===== config.mk =====
export PLATFORM = ihp-sg13g2
export DESIGN_NAME = pc_sequencer
export DESIGN_NICKNAME = d
export VERILOG_FILES = /design/src/rtl/pc_sequencer.sv
export SDC_FILE = /design/constraint.sdc
export NUM_CORES = 1
export LEC_CHECK = 0
export BUFFER_PORTS_ARGS = -buffer_cell sg13g2_buf_2
export CORE_MARGIN = 25
export CORE_UTILIZATION = 34
export DETAILED_ROUTE_END_ITERATION = 12
export PLACE_DENSITY = 0.63
export SETUP_SLACK_MARGIN = 0.4
export SKIP_LAST_GASP = 1
export SLEW_MARGIN = 20
export SYNTH_ARGS = -nofsm -noshare
export SYNTH_HDL_FRONTEND = slang
export SYNTH_SLANG_ARGS = --single-unit

===== constraint.sdc =====
create_clock -name clk -period 2.65 [get_ports clk]
set_clock_uncertainty 0.1 [all_clocks]
set_input_delay 0.1325 -clock clk [delete_from_list [all_inputs] [get_ports clk]]
set_output_delay 0.1325 -clock clk [all_outputs]
set_load 0.02 [all_outputs]

===== src/rtl/pc_sequencer.sv =====
// pc_sequencer: selects the program-counter source every cycle.
// Holds the PC at the reset address for RST_CYCLES cycles after reset, then
// arbitrates between illegal-op trap, external interrupt, jump, branch and
// sequential fetch. A taken trap saves the return PC in XP and inserts a single
// bubble cycle before normal fetch resumes.
module pc_sequencer #(
  parameter int RST_CYCLES = 2,  // legal range 1..15
  parameter int CNT_W      = 8
) (
  input  logic             clk,
  input  logic             RESET_N,
  input  logic             stall,
  input  logic             is_br,
  input  logic             br_on_nz,
  input  logic             z,
  input  logic             is_jmp,
  input  logic             ill_op,
  input  logic             irq,
  input  logic             pc_msb,
  output logic [2:0]       PCSEL,
  output logic             pc_en,
  output logic             xp_wr,
  output logic             irq_ack,
  output logic [1:0]       trap_cause,
  output logic [CNT_W-1:0] trap_count
);

  localparam logic [2:0] SEL_INCR = 3'b000;
  localparam logic [2:0] SEL_BR   = 3'b001;
  localparam logic [2:0] SEL_JT   = 3'b010;
  localparam logic [2:0] SEL_ILL  = 3'b011;
  localparam logic [2:0] SEL_XADR = 3'b100;
  localparam logic [2:0] SEL_RST  = 3'b101;

  localparam logic [1:0] CAUSE_NONE = 2'b00;
  localparam logic [1:0] CAUSE_ILL  = 2'b01;
  localparam logic [1:0] CAUSE_IRQ  = 2'b10;

  localparam logic [3:0] BOOT_LOAD = 4'(RST_CYCLES - 1);

  typedef enum logic [1:0] {
    BOOT  = 2'd0,
    RUN   = 2'd1,
    FLUSH = 2'd2
  } state_t;

  state_t     state;
  logic [3:0] boot_cnt;
  logic       irq_s1;
  logic       irq_s2;
  logic       irq_s2_d;
  logic       irq_pend;
  logic       irq_rise;

  assign irq_rise = irq_s2 & ~irq_s2_d;

  // PC source arbitration: outputs follow the current state and this cycle's inputs.
  always_comb begin
    // NOTE: every output gets a default first so no path through the branches
    // below leaves a signal unassigned and infers a latch.
    PCSEL      = SEL_INCR;
    pc_en      = 1'b0;
    xp_wr      = 1'b0;
    irq_ack    = 1'b0;
    trap_cause = CAUSE_NONE;
    unique case (state)
      BOOT: begin
        PCSEL = SEL_RST;
        pc_en = 1'b1;
      end
      RUN: begin
        if (!stall) begin
          pc_en = 1'b1;
          if (ill_op) begin
            PCSEL      = SEL_ILL;
            xp_wr      = 1'b1;
            trap_cause = CAUSE_ILL;
          end else if (irq_pend && !pc_msb) begin
            PCSEL      = SEL_XADR;
            xp_wr      = 1'b1;
            irq_ack    = 1'b1;
            trap_cause = CAUSE_IRQ;
          end else if (is_jmp) begin
            PCSEL = SEL_JT;
          end else if (is_br && (z ^ br_on_nz)) begin
            PCSEL = SEL_BR;
          end
        end
      end
      FLUSH: begin
        // bubble: defaults already freeze the PC
      end
      default: begin
        PCSEL = SEL_RST;
      end
    endcase
  end

  // Sequencer state: boot hold countdown, then RUN with a one-cycle FLUSH after each trap.
  // NOTE: the asynchronous reset sits in the sensitivity list so BOOT is entered
  // the moment RESET_N falls, even without a running clock.
  always_ff @(posedge clk or negedge RESET_N) begin
    if (!RESET_N) begin
      state    <= BOOT;
      boot_cnt <= BOOT_LOAD;
    end else begin
      // NOTE: sequential state uses non-blocking assignments so every flop
      // samples pre-edge values regardless of statement order.
      unique case (state)
        BOOT: begin
          if (boot_cnt == 4'd0) state <= RUN;
          else                  boot_cnt <= boot_cnt - 4'd1;
        end
        RUN: begin
          if (xp_wr) state <= FLUSH;
        end
        FLUSH: begin
          state <= RUN;
        end
        default: begin
          state    <= BOOT;
          boot_cnt <= BOOT_LOAD;
        end
      endcase
    end
  end

  // Two-flop synchronizer for the asynchronous irq, plus one delay stage for edge detection.
  always_ff @(posedge clk or negedge RESET_N) begin
    if (!RESET_N) begin
      irq_s1   <= 1'b0;
      irq_s2   <= 1'b0;
      irq_s2_d <= 1'b0;
    end else begin
      irq_s1   <= irq;
      irq_s2   <= irq_s1;
      irq_s2_d <= irq_s2;
    end
  end

  // Pending interrupt: a new rising edge wins over a same-cycle acceptance.
  always_ff @(posedge clk or negedge RESET_N) begin
    if (!RESET_N)      irq_pend <= 1'b0;
    else if (irq_rise) irq_pend <= 1'b1;
    else if (irq_ack)  irq_pend <= 1'b0;
  end

  // Saturating count of traps taken (one per XP write).
  always_ff @(posedge clk or negedge RESET_N) begin
    if (!RESET_N)
      trap_count <= '0;
    else if (xp_wr && (trap_count != {CNT_W{1'b1}}))
      trap_count <= trap_count + CNT_W'(1);
  end

endmodule


===== ihp-sg13g2_excerpts/config.mk =====
# From ihp-sg13g2/config.mk (excerpt)
# The design's config.mk overrides what is set with ?=.
export DONT_USE_CELLS += \
sg13g2_lgcp_1 \
sg13g2_sighold \
sg13g2_slgcp_1 \
sg13g2_dfrbp_2
export CORE_MARGIN ?= 17.5
export PLACE_DENSITY ?= 0.65
export MIN_ROUTING_LAYER    ?= Metal2
export MAX_ROUTING_LAYER    ?= Metal5

===== ihp-sg13g2_excerpts/tech.lef =====
# From ihp-sg13g2/lef/sg13g2_tech.lef (excerpt)
LAYER Metal2
  TYPE ROUTING ;
  DIRECTION VERTICAL ;
  PITCH 0.48 ;
  WIDTH 0.20 ;
END Metal2
LAYER Metal3
  TYPE ROUTING ;
  DIRECTION HORIZONTAL ;
  PITCH 0.42 ;
  WIDTH 0.20 ;
END Metal3
LAYER Metal4
  TYPE ROUTING ;
  DIRECTION VERTICAL ;
  PITCH 0.48 ;
  WIDTH 0.20 ;
END Metal4
LAYER Metal5
  TYPE ROUTING ;
  DIRECTION HORIZONTAL ;
  PITCH 0.42 ;
  WIDTH 0.20 ;
END Metal5
# From ihp-sg13g2/lef/sg13g2_stdcell.lef (excerpt)
SITE CoreSite
  CLASS CORE ;
  SIZE 0.48 BY 3.78 ;
END CoreSite

===== ihp-sg13g2_excerpts/setRC.tcl =====
# From ihp-sg13g2/setRC.tcl (excerpt)
# kohm/um and pF/um, for estimates until the routed wires are extracted.
set_layer_rc -layer Metal2 -resistance 2.53519E-03 -capacitance 1.69121E-04
set_layer_rc -layer Metal3 -resistance 1.54329E-03 -capacitance 1.82832E-04
set_layer_rc -layer Metal4 -resistance 6.31424E-04 -capacitance 1.66454E-04
set_layer_rc -layer Metal5 -resistance 6.84051E-04 -capacitance 8.57431E-05
set_wire_rc -signal -resistance 2.07259E-03 -capacitance 1.73072E-04
set_wire_rc -clock -resistance 2.48603E-03 -capacitance 1.44812E-04

===== ihp-sg13g2_excerpts/cells.lib =====
/* Excerpt of the cell library that the flow read, with its values unchanged. It holds, for a
   selection of cell families, the type with the most instances after synthesis of the first run.
   Some cells of the worst setup path after synthesis of the first run are included. Delay tables
   are given for some arcs of that path. The other tables are samples, cut to their first index
   points. Other cells, attributes and tables are omitted. */
/* ihp-sg13g2/lib/sg13g2_stdcell_typ_1p20V_25C.lib */
library (sg13g2_stdcell_typ_1p20V_25C) {
  delay_model : table_lookup;
  capacitive_load_unit (1,pf);
  leakage_power_unit : "1pW";
  time_unit : "1ns";
  voltage_unit : "1V";
  input_threshold_pct_fall : 50;
  input_threshold_pct_rise : 50;
  nom_temperature : 25;
  nom_voltage : 1.2;
  output_threshold_pct_fall : 50;
  output_threshold_pct_rise : 50;
  slew_lower_threshold_pct_fall : 20;
  slew_lower_threshold_pct_rise : 20;
  slew_upper_threshold_pct_fall : 80;
  slew_upper_threshold_pct_rise : 80;
  operating_conditions (sg13g2_stdcell_typ_1p20V_25C) {
    process : 1;
    temperature : 25;
    voltage : 1.2;
  }
  lu_table_template (TIMING_DELAY_7x7ds1) {
    variable_1 : input_net_transition;
    variable_2 : total_output_net_capacitance;
  }
  power_lut_template (passive_POWER_7x1ds1) {
    variable_1 : input_transition_time;
  }
  cell (sg13g2_a21oi_1) {
    area : 9.072;
    cell_leakage_power : 114.477;
    pin (Y) {
      direction : "output";
      function : "!((A1*A2)+B1)";
      max_capacitance : 0.3;
    }
    pin (A1) {
      direction : "input";
      capacitance : 0.00301392;
    }
    pin (A2) {
      direction : "input";
      capacitance : 0.00304949;
    }
    pin (B1) {
      direction : "input";
      capacitance : 0.00287829;
    }
  }
  cell (sg13g2_and4_1) {
    area : 14.5152;
    pin (X) {
      direction : "output";
      function : "(A*B*C*D)";
      max_capacitance : 0.3;
      timing () {
        related_pin : "B";
        timing_sense : positive_unate;
        timing_type : combinational;
        cell_rise (TIMING_DELAY_7x7ds1) {
          index_1 ("0.0186, 0.0966, 0.174, 0.3294, 0.6408, 1.263, 2.5074");
          index_2 ("0.001, 0.0234, 0.039, 0.0648, 0.108, 0.18, 0.3");
          values ( \
            "0.127583, 0.210797, 0.255763, 0.328406, 0.44857, 0.647727, 0.979931", \
            "0.157046, 0.240545, 0.285983, 0.35858, 0.478557, 0.678141, 1.0117", \
            "0.18056, 0.26552, 0.311143, 0.383898, 0.504006, 0.703886, 1.036", \
            "0.217087, 0.304998, 0.350972, 0.42413, 0.544678, 0.744496, 1.07682", \
            "0.270831, 0.3647, 0.411112, 0.48413, 0.604255, 0.804193, 1.13718", \
            "0.345623, 0.453648, 0.501508, 0.574126, 0.69408, 0.894551, 1.22651", \
            "0.453219, 0.583462, 0.636456, 0.712449, 0.833553, 1.03429, 1.36555" \
          );
        }
      }
    }
    pin (A) {
      direction : "input";
      capacitance : 0.00236977;
    }
    pin (B) {
      direction : "input";
      capacitance : 0.00249579;
    }
    pin (C) {
      direction : "input";
      capacitance : 0.00249119;
    }
    pin (D) {
      direction : "input";
      capacitance : 0.00249915;
    }
  }
  cell (sg13g2_dfrbpq_1) {
    area : 48.9888;
    cell_leakage_power : 510.516;
    pin (Q) {
      direction : "output";
      function : "IQ";
      max_capacitance : 0.3;
      timing () {
        related_pin : "CLK";
        timing_sense : non_unate;
        timing_type : rising_edge;
        cell_rise (TIMING_DELAY_7x7ds1) {
          index_1 ("0.0186, 0.0966, 0.174, 0.3294, 0.6408, 1.263, 2.5074");
          index_2 ("0.001, 0.0234, 0.039, 0.0648, 0.108, 0.18, 0.3");
          values ( \
            "0.156312, 0.221556, 0.264872, 0.336742, 0.456284, 0.655461, 0.98727", \
            "0.193883, 0.259702, 0.303134, 0.374646, 0.494267, 0.693571, 1.02603", \
            "0.219552, 0.28525, 0.328671, 0.400172, 0.519756, 0.718981, 1.05283", \
            "0.258003, 0.323679, 0.367198, 0.438686, 0.558207, 0.75734, 1.0894", \
            "0.313349, 0.378983, 0.422406, 0.494019, 0.613563, 0.812697, 1.14462", \
            "0.389671, 0.455303, 0.498808, 0.570266, 0.689911, 0.889149, 1.22102", \
            "0.492522, 0.55849, 0.601935, 0.673454, 0.793027, 0.992345, 1.32417" \
          );
        }
      }
    }
    pin (CLK) {
      direction : "input";
      capacitance : 0.00276968;
      internal_power () {
        rise_power (passive_POWER_7x1ds1) {
          index_1 ("0.0186, 0.0966, 0.174");
          values ( \
            "0.0110468, 0.0106605, 0.0106869" \
          );
        }
      }
    }
    pin (D) {
      direction : "input";
      capacitance : 0.00141962;
    }
    pin (RESET_B) {
      direction : "input";
      capacitance : 0.00508666;
    }
    ff (IQ,IQN) {
      clear : "RESET_B'";
      clocked_on : "CLK";
      next_state : "D";
    }
  }
  cell (sg13g2_nand2b_1) {
    area : 9.072;
    cell_leakage_power : 128.618;
    pin (Y) {
      direction : "output";
      function : "!(!A_N*B)";
      max_capacitance : 0.3;
    }
    pin (A_N) {
      direction : "input";
      capacitance : 0.00224218;
    }
    pin (B) {
      direction : "input";
      capacitance : 0.00302537;
    }
  }
  cell (sg13g2_nor3_1) {
    area : 9.072;
    cell_leakage_power : 95.0841;
    pin (Y) {
      direction : "output";
      function : "!(A+B+C)";
      max_capacitance : 0.3;
    }
    pin (A) {
      direction : "input";
      capacitance : 0.00301098;
    }
    pin (B) {
      direction : "input";
      capacitance : 0.00302226;
    }
    pin (C) {
      direction : "input";
      capacitance : 0.00289876;
    }
  }
  cell (sg13g2_o21ai_1) {
    area : 9.072;
    cell_leakage_power : 126.64;
    pin (Y) {
      direction : "output";
      function : "!((A1+A2)*B1)";
      max_capacitance : 0.3;
    }
    pin (A1) {
      direction : "input";
      capacitance : 0.00337155;
    }
    pin (A2) {
      direction : "input";
      capacitance : 0.0033406;
    }
    pin (B1) {
      direction : "input";
      capacitance : 0.00320963;
    }
  }
}

# [After elaboration in Yosys (flattened, before gate mapping)]
# Cells that the tools add are included.
[op_classes] eq_ne=6 muxes=26 add_sub_neg=2 n_reduce_logical=10 bitwise_logic=4
[op_table] cell="two-way mux 2 bit" count=7
[op_table] cell="two-way mux 1 bit" count=11
[op_table] cell="two-way mux 3 bit" count=3
[op_table] cell="adder 8 x 1 -> 8 bit, second input constant" count=1
[op_table] cell="inequality test 8 bit, second input constant" count=1
[op_table] cell="case mux 4 bit (2 select lines)" count=1
[op_table] cell="inequality test 2 bit, second input constant" count=3
[op_table] cell="case mux 2 bit (3 select lines)" count=1
[op_table] cell="case mux 3 bit (2 select lines)" count=1
[op_table] cell="logical NOT 4 bit" count=1
[op_table] cell="two-way mux 4 bit" count=1
[op_table] cell="AND reduction 2 bit" count=2
[op_table] cell="subtractor 4 x 1 -> 4 bit, second input constant" count=1
[op_table] cell="logical AND 1 bit" count=3
[op_table] cell="== test 2 x 1 -> 1 bit, second input constant" count=1
[op_table] cell="== test 2 bit, second input constant" count=1
[op_table] cell="logical NOT 2 bit" count=1
[op_table] cell="inverter 1 bit" count=2
[op_table] cell="case mux 1 bit (2 select lines)" count=1
[op_table] cell="nonzero test 2 bit" count=1
[op_table] cell="OR reduction 2 bit" count=1
[op_table] cell="bitwise AND 1 bit" count=1
[op_table] cell="logical NOT 1 bit" count=1
[op_table] cell="XOR 1 bit" count=1
[word_totals] out_inout_bits=16 wordCells=55 in_bits=10 register_bits=18

# [Depth between registers and ports, before layout]
# Gate-level depths: netlist of the first run.
[depth] depth_word=8 ltp_mapped=6 mapped_depth_nobuf=4

# [Worst setup path after synthesis of the first run]
# Ideal clock, no wire load.
[synth_timing] kind="flip-flop to flip-flop" start="reg trap_count[1]" end="reg trap_count[6]" setup_ns=0.122 synth_period_minus_slack_ns=1.088 path_slack_ns=1.562 stages_incl_launch_ff=5 arrival_ns=0.865 n_path_buf=0 path_cell_list="dfrbpq_1 and4_1 nand3_1 nor3_1 mux2_1"
[synth_between] elab_chain_len=2 word_cells_on_any_way=3 classes_between="add/sub: 1; eq/ne: 1; reduce/logical: 1"
[synth_rtl] item="start: declaration" line_no="25" source="output logic [CNT_W-1:0] trap_count"
[synth_rtl] item="start signal: assignment" line_no="153" source="trap_count <= trap_count + CNT_W'(1);"
[synth_rtl] item="parallel branches: the longest is 2 deep, another holds adder 8 x 1 -> 8 bit"
# Several ways; the timed one is not identified.
# A chain may end at the register's enable or synchronous reset.

# [Worst setup path after layout of the first run]
[layout_timing] start="reg state[0]" end="out trap_cause[1]"
[layout_between] elab_chain_len=2
[layout_rtl] item="start: declaration" line_no="47" source="state_t state;"
[layout_rtl] item="start signal: assignment" line_no="104" source="state <= BOOT;"
[layout_rtl] item="start signal: assignment" line_no="111" source="if (boot_cnt == 4'd0) state <= RUN;"
[layout_rtl] item="start signal: assignment" line_no="115" source="if (xp_wr) state <= FLUSH;"
[layout_rtl] item="== test 2 x 1 -> 1 bit" line_no="66" source="unique case (state)"
[layout_rtl] item="two-way mux 2 bit" line_no="66"
[layout_rtl] item="end: declaration" line_no="24" source="output logic [1:0] trap_cause,"
# Every way passes these cells.

# [Cells and area after synthesis of the first run, for the excerpt's cell types]
[synth_cells_by_type] cell_type="dfrbpq_1" count=18 area_um2=881.8
[synth_cells_by_type] cell_type="o21ai_1" count=10 area_um2=90.7
[synth_cells_by_type] cell_type="nor3_1" count=8 area_um2=72.6
[synth_cells_by_type] cell_type="a21oi_1" count=7 area_um2=63.5
[synth_cells_by_type] cell_type="nand2b_1" count=7 area_um2=63.5
[synth_cells_by_type] cell_type="and4_1" count=1 area_um2=14.5
[synth_cells_by_type] cell_type="types not in the excerpt (18)" count=52 area_um2=538.8
[synth_cells_by_type] cell_type="total" count=103 area_um2=1725.5

# [Slew, load and delay along the worst setup path after synthesis of the first run]
# Ideal clock, no wire load.
[synth_path_start] kind="flip-flop to flip-flop" launch_clk_at_ns=0.0000
[synth_path_arcs] cell_type="dfrbpq_1" arc="CLK->Q" edge_in_out="rise->rise" in_slew_ns=0.0000 fanout=7 output_load_pF=0.0379 cell_delay_ns=0.2527
[synth_path_arcs] cell_type="and4_1" arc="B->X" edge_in_out="rise->rise" in_slew_ns=0.1612 fanout=3 output_load_pF=0.0093 cell_delay_ns=0.2081
[synth_path_arcs] cell_type="nand3_1" arc="C->Y" edge_in_out="rise->fall" in_slew_ns=0.0651 fanout=1 output_load_pF=0.0028 cell_delay_ns=0.0838
[synth_path_arcs] cell_type="nor3_1" arc="C->Y" edge_in_out="fall->rise" in_slew_ns=0.0707 fanout=2 output_load_pF=0.0080 cell_delay_ns=0.1349
[synth_path_arcs] cell_type="mux2_1" arc="S->X" edge_in_out="rise->fall" in_slew_ns=0.1430 fanout=1 output_load_pF=0.0014 cell_delay_ns=0.1860
[synth_path_end] arrival_ns=0.8655 required_time_ns=2.4275 path_slack_ns=1.5620

==> results of run 1 <==
[logic make-up after synthesis]
family / after synthesis
XOR/XNOR: 1
multiplexers: 6
flip-flops: 18
AO/OA/AOI/OAI: 19
AND/OR/NAND/NOR: 51
buffers and inverters: 8
[through the flow]
stage          setup slack [ns]  utilization, %  total power [mW]
4_1_cts                    1.33            42.6             0.903
3_3_place_gp               1.53            40.5             0.760
6_report                   1.32            42.6             0.893
3_5_place_dp               1.52            40.5             0.764
5_1_grt                    1.23            42.6             0.946
2_1_floorplan              1.56               -             0.667
[how the worst max path moves through the flow]
stage | to | slack, ns | cells after the start
after floorplan | trap_count[6] | 1.56 | 4
after global placement | trap_count[6] | 1.53 | 4
after detailed placement | trap_count[6] | 1.52 | 4
after CTS | trap_cause[1] | 1.33 | 5
after global routing | trap_cause[1] | 1.23 | 5
final | trap_cause[1] | 1.32 | 5
[power by group through the flow]
stage	registers (mW)	logic, mW	clock network [mW]
final	0.498	0.258	0.137
after global routing	0.506	0.289	0.151
after CTS	0.498	0.265	0.140
after detailed placement	0.501	0.263	0
after global placement	0.500	0.259	0
after floorplan	0.510	0.157	0
[cells in the final DEF (no fill, tap or decap), drive strengths merged]
cell type,instances
and2,3
a21oi,7
nor4,1
dfrbpq,18
inv,7
a22oi,1
a21o,1
xnor2,1
o21ai,10
nand4,3
buf,34
or3,2
dlygate4sd3,1
nand3,5
nand3b,1
and4,1
nand2b,8
nor2b,7
nor3,8
mux2,6
nor2,8
nand2,4
[what timing repair did]
item,CTS,global route
hold buffers,1,0
hold endpoints to repair,1,0
resized for setup,0,0
[layer usage]
layer	routed length, um	track usage [%]
Metal2	2040	9.51
Metal3	1380	5.09
Metal4	31	0
Metal5	0	0
[area by class of cell]
class / count / area (um2)
Fill cell: 314 / 2760
Clock buffer: 5 / 72.6
Timing Repair Buffer: 30 / 272
Multi-Input combinational cell: 77 / 778
Inverter: 5 / 27.2
Clock inverter: 2 / 10.9
Sequential cell: 18 / 882
[flip-flops by register name, indices dropped and copies added (netlist names)]
name / flops
irq_s1: 1
irq_s2: 1
boot_cnt: 4
irq_pend: 1
trap_count: 8
irq_s2_d: 1
state: 2
==> flow_summary.yaml, run 1 <==
floorplanning:
  initial_utilization_pct: 35.9
  io-pin-count: 26
  area_of_the_die_um2: 14700
  tap-cell-count: 0
  die_span_y_um: 121
  die_w_um: 121
  std_cell_rows: 18
  floorplan.core_area_um2: 4800
worst_setup_path:
  path_max_fanout: 7
  cpPeakStageDelay_ns: 0.22
  worstRegToRegCells: 4
  critical_path.slowest_cell: "dfrbpq_1"
  timing.critical_path.to_type: "output port"
  timing.critical_path.cells: "nor2b_2 -> nand2b_2 -> nor3_1 -> and2_1 -> buf_2"
  timing.reg2reg.setup_slack_ns: 1.50
  cp_data_arrival_time_ns: 1.10
  reg2reg_from: "trap_count[1]"
  cp_num_buf_inv: 1
  timing.setup.critical_path_class: "flip-flop to output port"
  r2r-end: "trap_count[6]"
  cp_data_required_time_ns: 2.42
  cpLargestDelayFamily: "simple AND/OR/NAND/NOR gates"
  crit_path_start_kind: "flip-flop"
  crit_path_start: "state[0]"
synth:
  ys_seq_elements: 18
  synth_compound_area_share_pct: 10.3
  mappedNetlistArea_um2: 1730
  synth_simple_gate_area_share_pct: 27.7
  total_of_warnings_raised_by_yosys: 1
  muxShareOfSynthArea_pct: 6.31
  yosys.cell_count.top_type: "dfrbpq_1"
  yosys.cell_types.count: 24
  postSynthNetCount: 113
  synth_comb_area_leader: "simple AND/OR/NAND/NOR gates"
  leading_post_synthesis_cells_by_cell_area: "dfrbpq_1, mux2_1, o21ai_1, nor3_1, a21oi_1"
  syn-mean-instance-area_um2: 16.8
  synth.yosys.seq_area_share_pct: 51.1
  netlist_instances: 103
  synthDominantAreaCellType: "dfrbpq_1"
  synth-xor-area-share_pct: 0.841
  top_area_cell_type_share_of_the_netlist_area_pct: 51.1
  synth_commonest_cells: "dfrbpq_1, o21ai_1, nor2_1, nor3_1"
  yosys_most_used_dff: "dfrbpq_1"
hold_path:
  hold_path.class: "primary input to async pin"
place:
  place_area_um2: 1940
  dpl.cell_count: 129
  finalWeightedCongestion: 0.484
  numPortBuffers: 25
  hpwl_mm: 2.75
route:
  via_per_inst: 6.00
  drc: 0
  number_of_detailed_route_iterations_in_the_first_pass: 4
  wl_per_cell_um: 25.2
  route.final.wire_length_mm: 3.45
  initial_detailed_routing_violation_count: 46
  postRouteAntennaNets: 0
  via_count: 822
layout:
  flow.area_growth_from_synthesis_pct: 18.4
  final_antenna_diode_count: 0
  layout-drive-gt1-share_pct: 24.1
  design_area_um2: 2040
  layout.nets: 147
  final-instance-count-excl-fill: 137
cts:
  clk_pin_slew_worst_paths_ns: 0.04
  clock_tree_from_tritoncts: "done"
  htree_levels: 2
  post_cts.repair.setup_buffers: 0
  cts-buffers-inserted: 5
  ctsLongestPathBuffers: 2
  worst_skew_pair.late_latency_ns: 0.18
  cts_root_buffer: "buf_4"
  cts_sinks: 18
grt:
  antenna_found_initial: 0
  grt_overflow_total: 0
  grt_max_degree: 9
  first_global_vias: 824
  global_route_wire_length_before_repair_mm: 5.52
  gr-usage-all-layers_pct: 3.52
power_and_ir_drop:
  cellPowerDensity_nw_per_um2: 437
  leakage_power_nw: 178
  netSwitchingFraction_pct: 29.0
  seq_power_share_pct: 55.7
  power_report.internal_total_uw: 634
  share_comb_of_total_power_pct: 28.9
  pwr-share-clk_pct: 15.3
  vdd.ir_drop.worst_mv: 4.33
  total_switching_power_uw: 259
timing:
  timing.fmax_ghz: 0.753
  report.final.hold_viol_count: 0
  report.final.setup_viol: 0
  worst_slew_margin_rel_pct: 89.8
  timing.final.max_slew_violations: 0
  totalNegativeSetupSlack_ns: 0
  drv_fanout: 0
  hold-worst-slack_ns: 0.0650
  rsz0062_at_grt: "false"
  final_min_period_over_clock_period_pct: 50.1
  max_slew.worst_pin.slew_ns: 0.255
  shortest_period_the_worst_path_allows_ns: 1.33
flow_run:
  drv_cap: 0
run_status:
  outcome: "completed"
(Power assumes the default switching activity.)
==> run 2, diff against run 1 <==
==> constraint.sdc (replaced) <==
create_clock -name clk -period 1.3 [get_ports clk]
set_clock_uncertainty 0.1 [all_clocks]
set_input_delay 0.065 -clock clk [delete_from_list [all_inputs] [get_ports clk]]
set_output_delay 0.065 -clock clk [all_outputs]
set_load 0.02 [all_outputs]
==> run 2 against run 1 <==
Register-to-register slack lost 1.3 ns. Sequential power rose by 100%. Critical endpoint is now trap_cause[0]. Largest cell class unchanged. Total power is 120% higher. Sequential cell count unchanged. Worst setup slack worse by 1.1 ns. Cell area grew 12%. First-iteration DRC count increased by 63%. Sequential share of layout area down 3.8 points.
==> flow_summary.yaml, run 2 (same netlist as run 1, synthesis figures left out) <==
run_status:
  outcome: "completed"
cts:
  htree_levels: 2
  cts-buffers-inserted: 5
  clock_tree_from_tritoncts: "done"
  clk_pin_slew_worst_paths_ns: 0.04
  cts_root_buffer: "buf_4"
  ctsLongestPathBuffers: 2
  worst_skew_pair.late_latency_ns: 0.19
  cts_sinks: 18
grt:
  grt_max_degree: 9
  global_route_wire_length_before_repair_mm: 5.63
  antenna_found_initial: 0
  gr-usage-all-layers_pct: 3.75
  grt_overflow_total: 0
  first_global_vias: 893
floorplanning:
  std_cell_rows: 18
  initial_utilization_pct: 35.9
  area_of_the_die_um2: 14700
  die_span_y_um: 121
  io-pin-count: 26
  tap-cell-count: 0
  die_w_um: 121
  floorplan.core_area_um2: 4800
layout:
  flow.area_growth_from_synthesis_pct: 32.5
  max_flop_register: "trap_count"
  seq_area_um2: 900
  filler_cell_count: 322
  most-common-layout-cells: "buf_2, buf_1, o21ai_1, dfrbpq_2, dfrbpq_1"
  layout_top_registers: "trap_count x8, boot_cnt x4, state x2"
  layout-drive-gt1-share_pct: 36.8
  final_antenna_diode_count: 0
  largest_register_ffs: 8
  leading_cell_type_in_the_layout_fill_and_taps_excluded: "buf_2"
  area_taken_by_multi_input_logic_gates_um2: 831
  layout.nets: 161
place:
  hpwl_mm: 2.69
  finalWeightedCongestion: 0.558
  numPortBuffers: 25
worst_setup_path:
  critical_path.slowest_cell: "dfrbpq_2"
  cp_data_required_time_ns: 1.13
  path_max_fanout: 4
  crit_path_start_kind: "flip-flop"
  timing.critical_path.mode_cell: "nor2b_2"
  timing.critical_path.cells: "nor2b_2 -> nor2b_2 -> buf_1 -> and2_1 -> buf_8"
  crit_path_start: "state[0]"
  reg2reg_from: "state[0]"
  timing.setup.critical_path_class: "flip-flop to output port"
  timing.critical_path.to_type: "output port"
  cpLargestDelayFamily: "simple AND/OR/NAND/NOR gates"
  timing.reg2reg.setup_slack_ns: 0.23
  cp_data_arrival_time_ns: 0.93
  cp_num_buf_inv: 2
  cpPeakStageDelay_ns: 0.19
route:
  via_count: 875
  dr_wl_metal4_um: 62
  route.final.wire_length_mm: 3.72
  postRouteAntennaNets: 0
  via_per_inst: 5.76
  number_of_detailed_route_iterations_in_the_first_pass: 4
  drc: 0
  drt-metal2-wl_mm: 1.88
  routed-wl-metal3_mm: 1.77
  initial_detailed_routing_violation_count: 75
  wl_per_cell_um: 24.5
timing:
  totalNegativeSetupSlack_ns: 0
  worst_slew_margin_rel_pct: 90.0
  max_slew.worst_pin.slew_ns: 0.251
  shortest_period_the_worst_path_allows_ns: 1.10
  drv_fanout: 0
  rsz0062_at_grt: "true"
  timing.fmax_ghz: 0.911
  final_min_period_over_clock_period_pct: 84.4
  timing.final.max_slew_violations: 0
  report.final.setup_viol: 0
  report.final.hold_viol_count: 0
power_and_ir_drop:
  vdd.ir_drop.worst_mv: 5.47
  report.power.total_mw: 1.97
  cellPowerDensity_nw_per_um2: 860
  leakage_power_nw: 165
flow_run:
  drv_cap: 0
hold_path:
  hold_path.class: "primary input to flip-flop"
  worstHoldStart: "pc_msb"
## run 2: worst register-to-register path, stage delays in order, from the launching register on
cell and delay, ns:
dfrbpq_2 0.19, nor2b_2 0.14, nor2b_2 0.15, buf_2 0.11, nand4_1 0.11, mux2_1 0.16
## run 2: path summary, 6_finish.rpt
path | to | cells past startpoint
min reg2reg | irq_s2 | 0
min | irq_pend | 3
max reg2reg | trap_count[2] | 5
max in group asynchronous | trap_count[1] | 3
max | trap_cause[0] | 5
min in group asynchronous | irq_s1 | 2
## run 2: routing by layer
metal   GRT usage, %  share of wire [%]  vias up
Metal5             0                  0        -
Metal4             0                1.7        0
Metal3          6.29                 48        8
Metal2          8.99                 51      400
Metal1             -                  -      467
## run 2: power breakdown
| group | switching, mW | total, mW | internal (mW) |
|---|---|---|---|
| sequential | 0.0706 | 1.00 | 0.933 |
| clock | 0.139 | 0.294 | 0.155 |
| combinational | 0.362 | 0.669 | 0.307 |
## run 2: metrics by stage
stage	worst slack, ns	instance area, um2	hold slack, ns	utilization [%]	instances
after floorplan	0.303	1780	-0.00277	-	103
after global placement	0.253	1980	0.0583	41.3	129
after detailed placement	0.218	1980	0.0579	41.3	129
after CTS	0.199	2220	0.0199	46.2	149
after global routing	0.137	2290	0.0462	47.6	152
final	0.202	2290	0.0302	47.6	152
## run 2: cell type report
class / count / share of cell area (%)
clock inverters: 2 / 0.476
clock buffers: 6 / 3.49
multi-input cells: 77 / 36.3
flip-flops and latches: 18 / 39.4
inverters: 5 / 1.19
repair buffers: 44 / 19.1
## run 2: repair_timing
action	4_1_cts	5_1_grt
endpoints found under the hold margin	3	0
hold buffers	2	0
resized for setup	6	7
setup endpoints to repair	19	21
pin swaps	7	2
setup buffers	10	3
==> run 3, diff against run 2 <==
--- a/config.mk
+++ b/config.mk
@@ -5,11 +5,12 @@
 export SDC_FILE = /design/constraint.sdc
 export NUM_CORES = 1
 export LEC_CHECK = 0
+export ABC_AREA = 1
 export BUFFER_PORTS_ARGS = -buffer_cell sg13g2_buf_2
 export CORE_MARGIN = 25
 export CORE_UTILIZATION = 34
 export DETAILED_ROUTE_END_ITERATION = 12
-export PLACE_DENSITY = 0.63
+export PLACE_DENSITY = 0.64
 export SETUP_SLACK_MARGIN = 0.4
 export SKIP_LAST_GASP = 1
 export SLEW_MARGIN = 20
==> constraint.sdc (replaced) <==
create_clock -name clk -period 1.03 [get_ports clk]
set_clock_uncertainty 0.1 [all_clocks]
set_input_delay 0.0515 -clock clk [delete_from_list [all_inputs] [get_ports clk]]
set_output_delay 0.0515 -clock clk [all_outputs]
set_load 0.02 [all_outputs]
==> run 3 against run 2 <==
The flow now finishes with violations (negative setup slack). Via count grew 4.6%. Sequential power increased by 27%. Sequential cell count unchanged. Critical path type unchanged. Largest power group is now combinational logic.
==> flow_summary.yaml, run 3 <==
floorplanning:
  initial_utilization_pct: 37.1
  area_of_the_die_um2: 14300
  die_span_y_um: 119
  die_w_um: 119
  floorplan.core_area_um2: 4410
  tap-cell-count: 0
  io-pin-count: 26
  std_cell_rows: 17
timing:
  worst_slew_margin_rel_pct: 90.4
  max_slew.worst_pin.slew_ns: 0.242
  hold-worst-slack_ns: 0.102
  timing.final.max_slew_violations: 0
  rsz0062_at_grt: "true"
  report.final.setup_viol: 17
  shortest_period_the_worst_path_allows_ns: 1.07
  timing.fmax_ghz: 0.930
  report.final.hold_viol_count: 0
  final_min_period_over_clock_period_pct: 104
  drv_fanout: 0
  finalWorstSetupSlack_ns: -0.0448
cts:
  clk_pin_slew_worst_paths_ns: 0.06
  htree_levels: 2
  cts_root_buffer: "buf_2"
  cts_sinks: 18
  clock_tree_from_tritoncts: "done"
  ctsLongestPathBuffers: 2
  cts-buffers-inserted: 5
  worst_skew_pair.late_latency_ns: 0.19
power_and_ir_drop:
  total_switching_power_uw: 920
  share_comb_of_total_power_pct: 47.8
  netSwitchingFraction_pct: 31.2
  cellPowerDensity_nw_per_um2: 1110
  pwr-share-clk_pct: 9.3
  power_report.internal_total_mw: 2.03
  seq_power_share_pct: 42.9
  vdd.ir_drop.worst_mv: 8.42
  leakage_power_nw: 132
worst_setup_path:
  timing.critical_path.to_type: "output port"
  critical_path.slowest_cell: "dfrbpq_2"
  crit_path_start: "state[0]"
  endpoint: "trap_cause[1]"
  timing.reg2reg.setup_slack_ns: -0.04
  crit_path_start_kind: "flip-flop"
  timing.critical_path.cells: "inv_4 -> nor3_2 -> buf_2 -> inv_4 -> nor3_2 -> buf_2 -> buf_8"
  r2r-end: "trap_count[0]"
  cpPeakStageDelay_ns: 0.21
  reg2reg_from: "state[0]"
  timing.setup.critical_path_class: "flip-flop to output port"
  cp_data_required_time_ns: 0.88
  cp_data_arrival_time_ns: 0.92
  worstRegToRegCells: 8
  path_max_fanout: 3
grt:
  grt_max_degree: 9
  antenna_found_initial: 0
  grt_overflow_total: 0
  global_route_wire_length_before_repair_mm: 5.88
  first_global_vias: 928
  gr-usage-all-layers_pct: 3.81
layout:
  largest_register_ffs: 8
  finish.utilization_pct: 60.2
  final_antenna_diode_count: 0
  layout-drive-gt1-share_pct: 48.9
  most-common-layout-cells: "buf_2, buf_1, buf_8"
  flow.area_growth_from_synthesis_pct: 62.1
  max_flop_register: "trap_count"
  layout.nets: 187
  leading_cell_type_in_the_layout_fill_and_taps_excluded: "buf_2"
  layout_top_registers: "trap_count x8, boot_cnt x4, state x2"
route:
  via_per_inst: 5.14
  dr_wl_metal4_um: 96
  wl_per_cell_um: 22.1
  postRouteAntennaNets: 0
  drc: 0
  routed-wl-metal3_mm: 1.64
  route.final.wire_length_mm: 3.93
  initial_detailed_routing_violation_count: 37
  via_count: 915
  number_of_detailed_route_iterations_in_the_first_pass: 4
  drt-metal2-wl_mm: 2.19
place:
  numPortBuffers: 25
  pre_cts_slack_ns: -0.0243
  finalWeightedCongestion: 0.531
  hpwl_mm: 2.72
synth:
  yosys.cell_types.count: 19
  syn-mean-instance-area_um2: 15.2
  synthDominantAreaCellType: "dfrbpq_1"
  yosys_most_used_dff: "dfrbpq_1"
  ys_seq_elements: 18
  leading_post_synthesis_cells_by_cell_area: "dfrbpq_1, nand2_1, inv_1, o21ai_1, nand3_1"
  yosys.cell_count.top_type: "nand2_1"
  netlist_instances: 108
  total_of_warnings_raised_by_yosys: 1
  synth_commonest_cells: "nand2_1, dfrbpq_1, inv_1"
  top_area_cell_type_share_of_the_netlist_area_pct: 53.8
  mappedNetlistArea_um2: 1640
  synth.yosys.seq_area_share_pct: 53.8
  postSynthNetCount: 118
flow_run:
  drv_cap: 0
run_status:
  violated_checks: "negative setup slack"
  outcome: "finished with violations"
hold_path:
  hold_path.class: "flip-flop to flip-flop"
  worst_hold_path.num_cells: 0
## run 3: changes by cell type after synthesis, moves of 3 or more
| cell | previous run | this run |
|---|---|---|
| mux2_1 | 6 | 0 |
| nand2_1 | 4 | 22 |
| nor2b_1 | 5 | 1 |
| inv_1 | 5 | 17 |
| xor2_1 | 0 | 4 |
| nor3_1 | 8 | 5 |
| a21oi_1 | 7 | 4 |
| nand2b_1 | 7 | 3 |
| nor2_1 | 8 | 5 |
## run 3: worst min-delay path by stage
stage	end	slack, ns	start
after floorplan	irq_s1	-0.02	irq
after global placement	irq_s1	0.04	irq
after detailed placement	irq_s1	0.05	irq
after CTS	irq_s2	0.10	irq_s1
after global routing	irq_s2	0.10	irq_s1
final	irq_s2	0.10	irq_s1
## run 3: cells by family after synthesis
group	Yosys count	synth area share, %
xor+xnor	6	5.32
flops	18	53.8
buf+inv	19	6.53
simple gates	52	27.1
compound gates	13	7.20
## run 3: power by group through the flow
stage          combinational [mW]  clock [mW]  sequential, mW
5_1_grt                      1.53       0.313            1.28
6_report                     1.41       0.274            1.27
2_1_floorplan               0.500           0            1.33
3_3_place_gp                0.849           0            1.26
4_1_cts                      1.26       0.286            1.26
3_5_place_dp                0.875           0            1.27
## run 3: final cells by class
cell class | instances | area [um2]
Fill cell | 244 | 1750
Sequential cell | 18 | 902
Timing Repair Buffer | 63 | 824
Multi-Input combinational cell | 71 | 746
Inverter | 18 | 122
Clock buffer | 6 | 52.6
Clock inverter | 2 | 10.9
## run 3: critical path: cells and delay by family (launching register included)
family                 cells  cell delay, ns
buffers and inverters      5            0.37
DFF                        1            0.21
and+or+nand+nor            2            0.16
## run 3: per-stage QoR
stage                     TNS (ns)  total power [mW]  instances  area [um2]
final                       -0.466              2.95        178        2660
after global placement           0              2.11        147        2040
after global routing         -2.13              3.12        178        2660
after CTS                   -0.161              2.80        173        2530
after floorplan             -0.614              1.83        108        1720
after detailed placement   -0.0354              2.14        147        2040
## run 3: per-layer routing
metal	vias to the layer above	share of wire, %	track usage, %
Metal1	497	-	-
Metal2	394	56	9.82
Metal3	24	42	5.90
Metal4	0	2.4	0
Metal5	-	0	0
## run 3: what timing repair did
| item | CTS | global route |
|---|---|---|
| setup buffers | 16 | 5 |
| pin swaps | 17 | 4 |
| hold endpoints to repair | 3 | 0 |
| gates resized for setup | 37 | 15 |
| hold buffers | 2 | 0 |
| setup endpoints to repair | 31 | 31 |
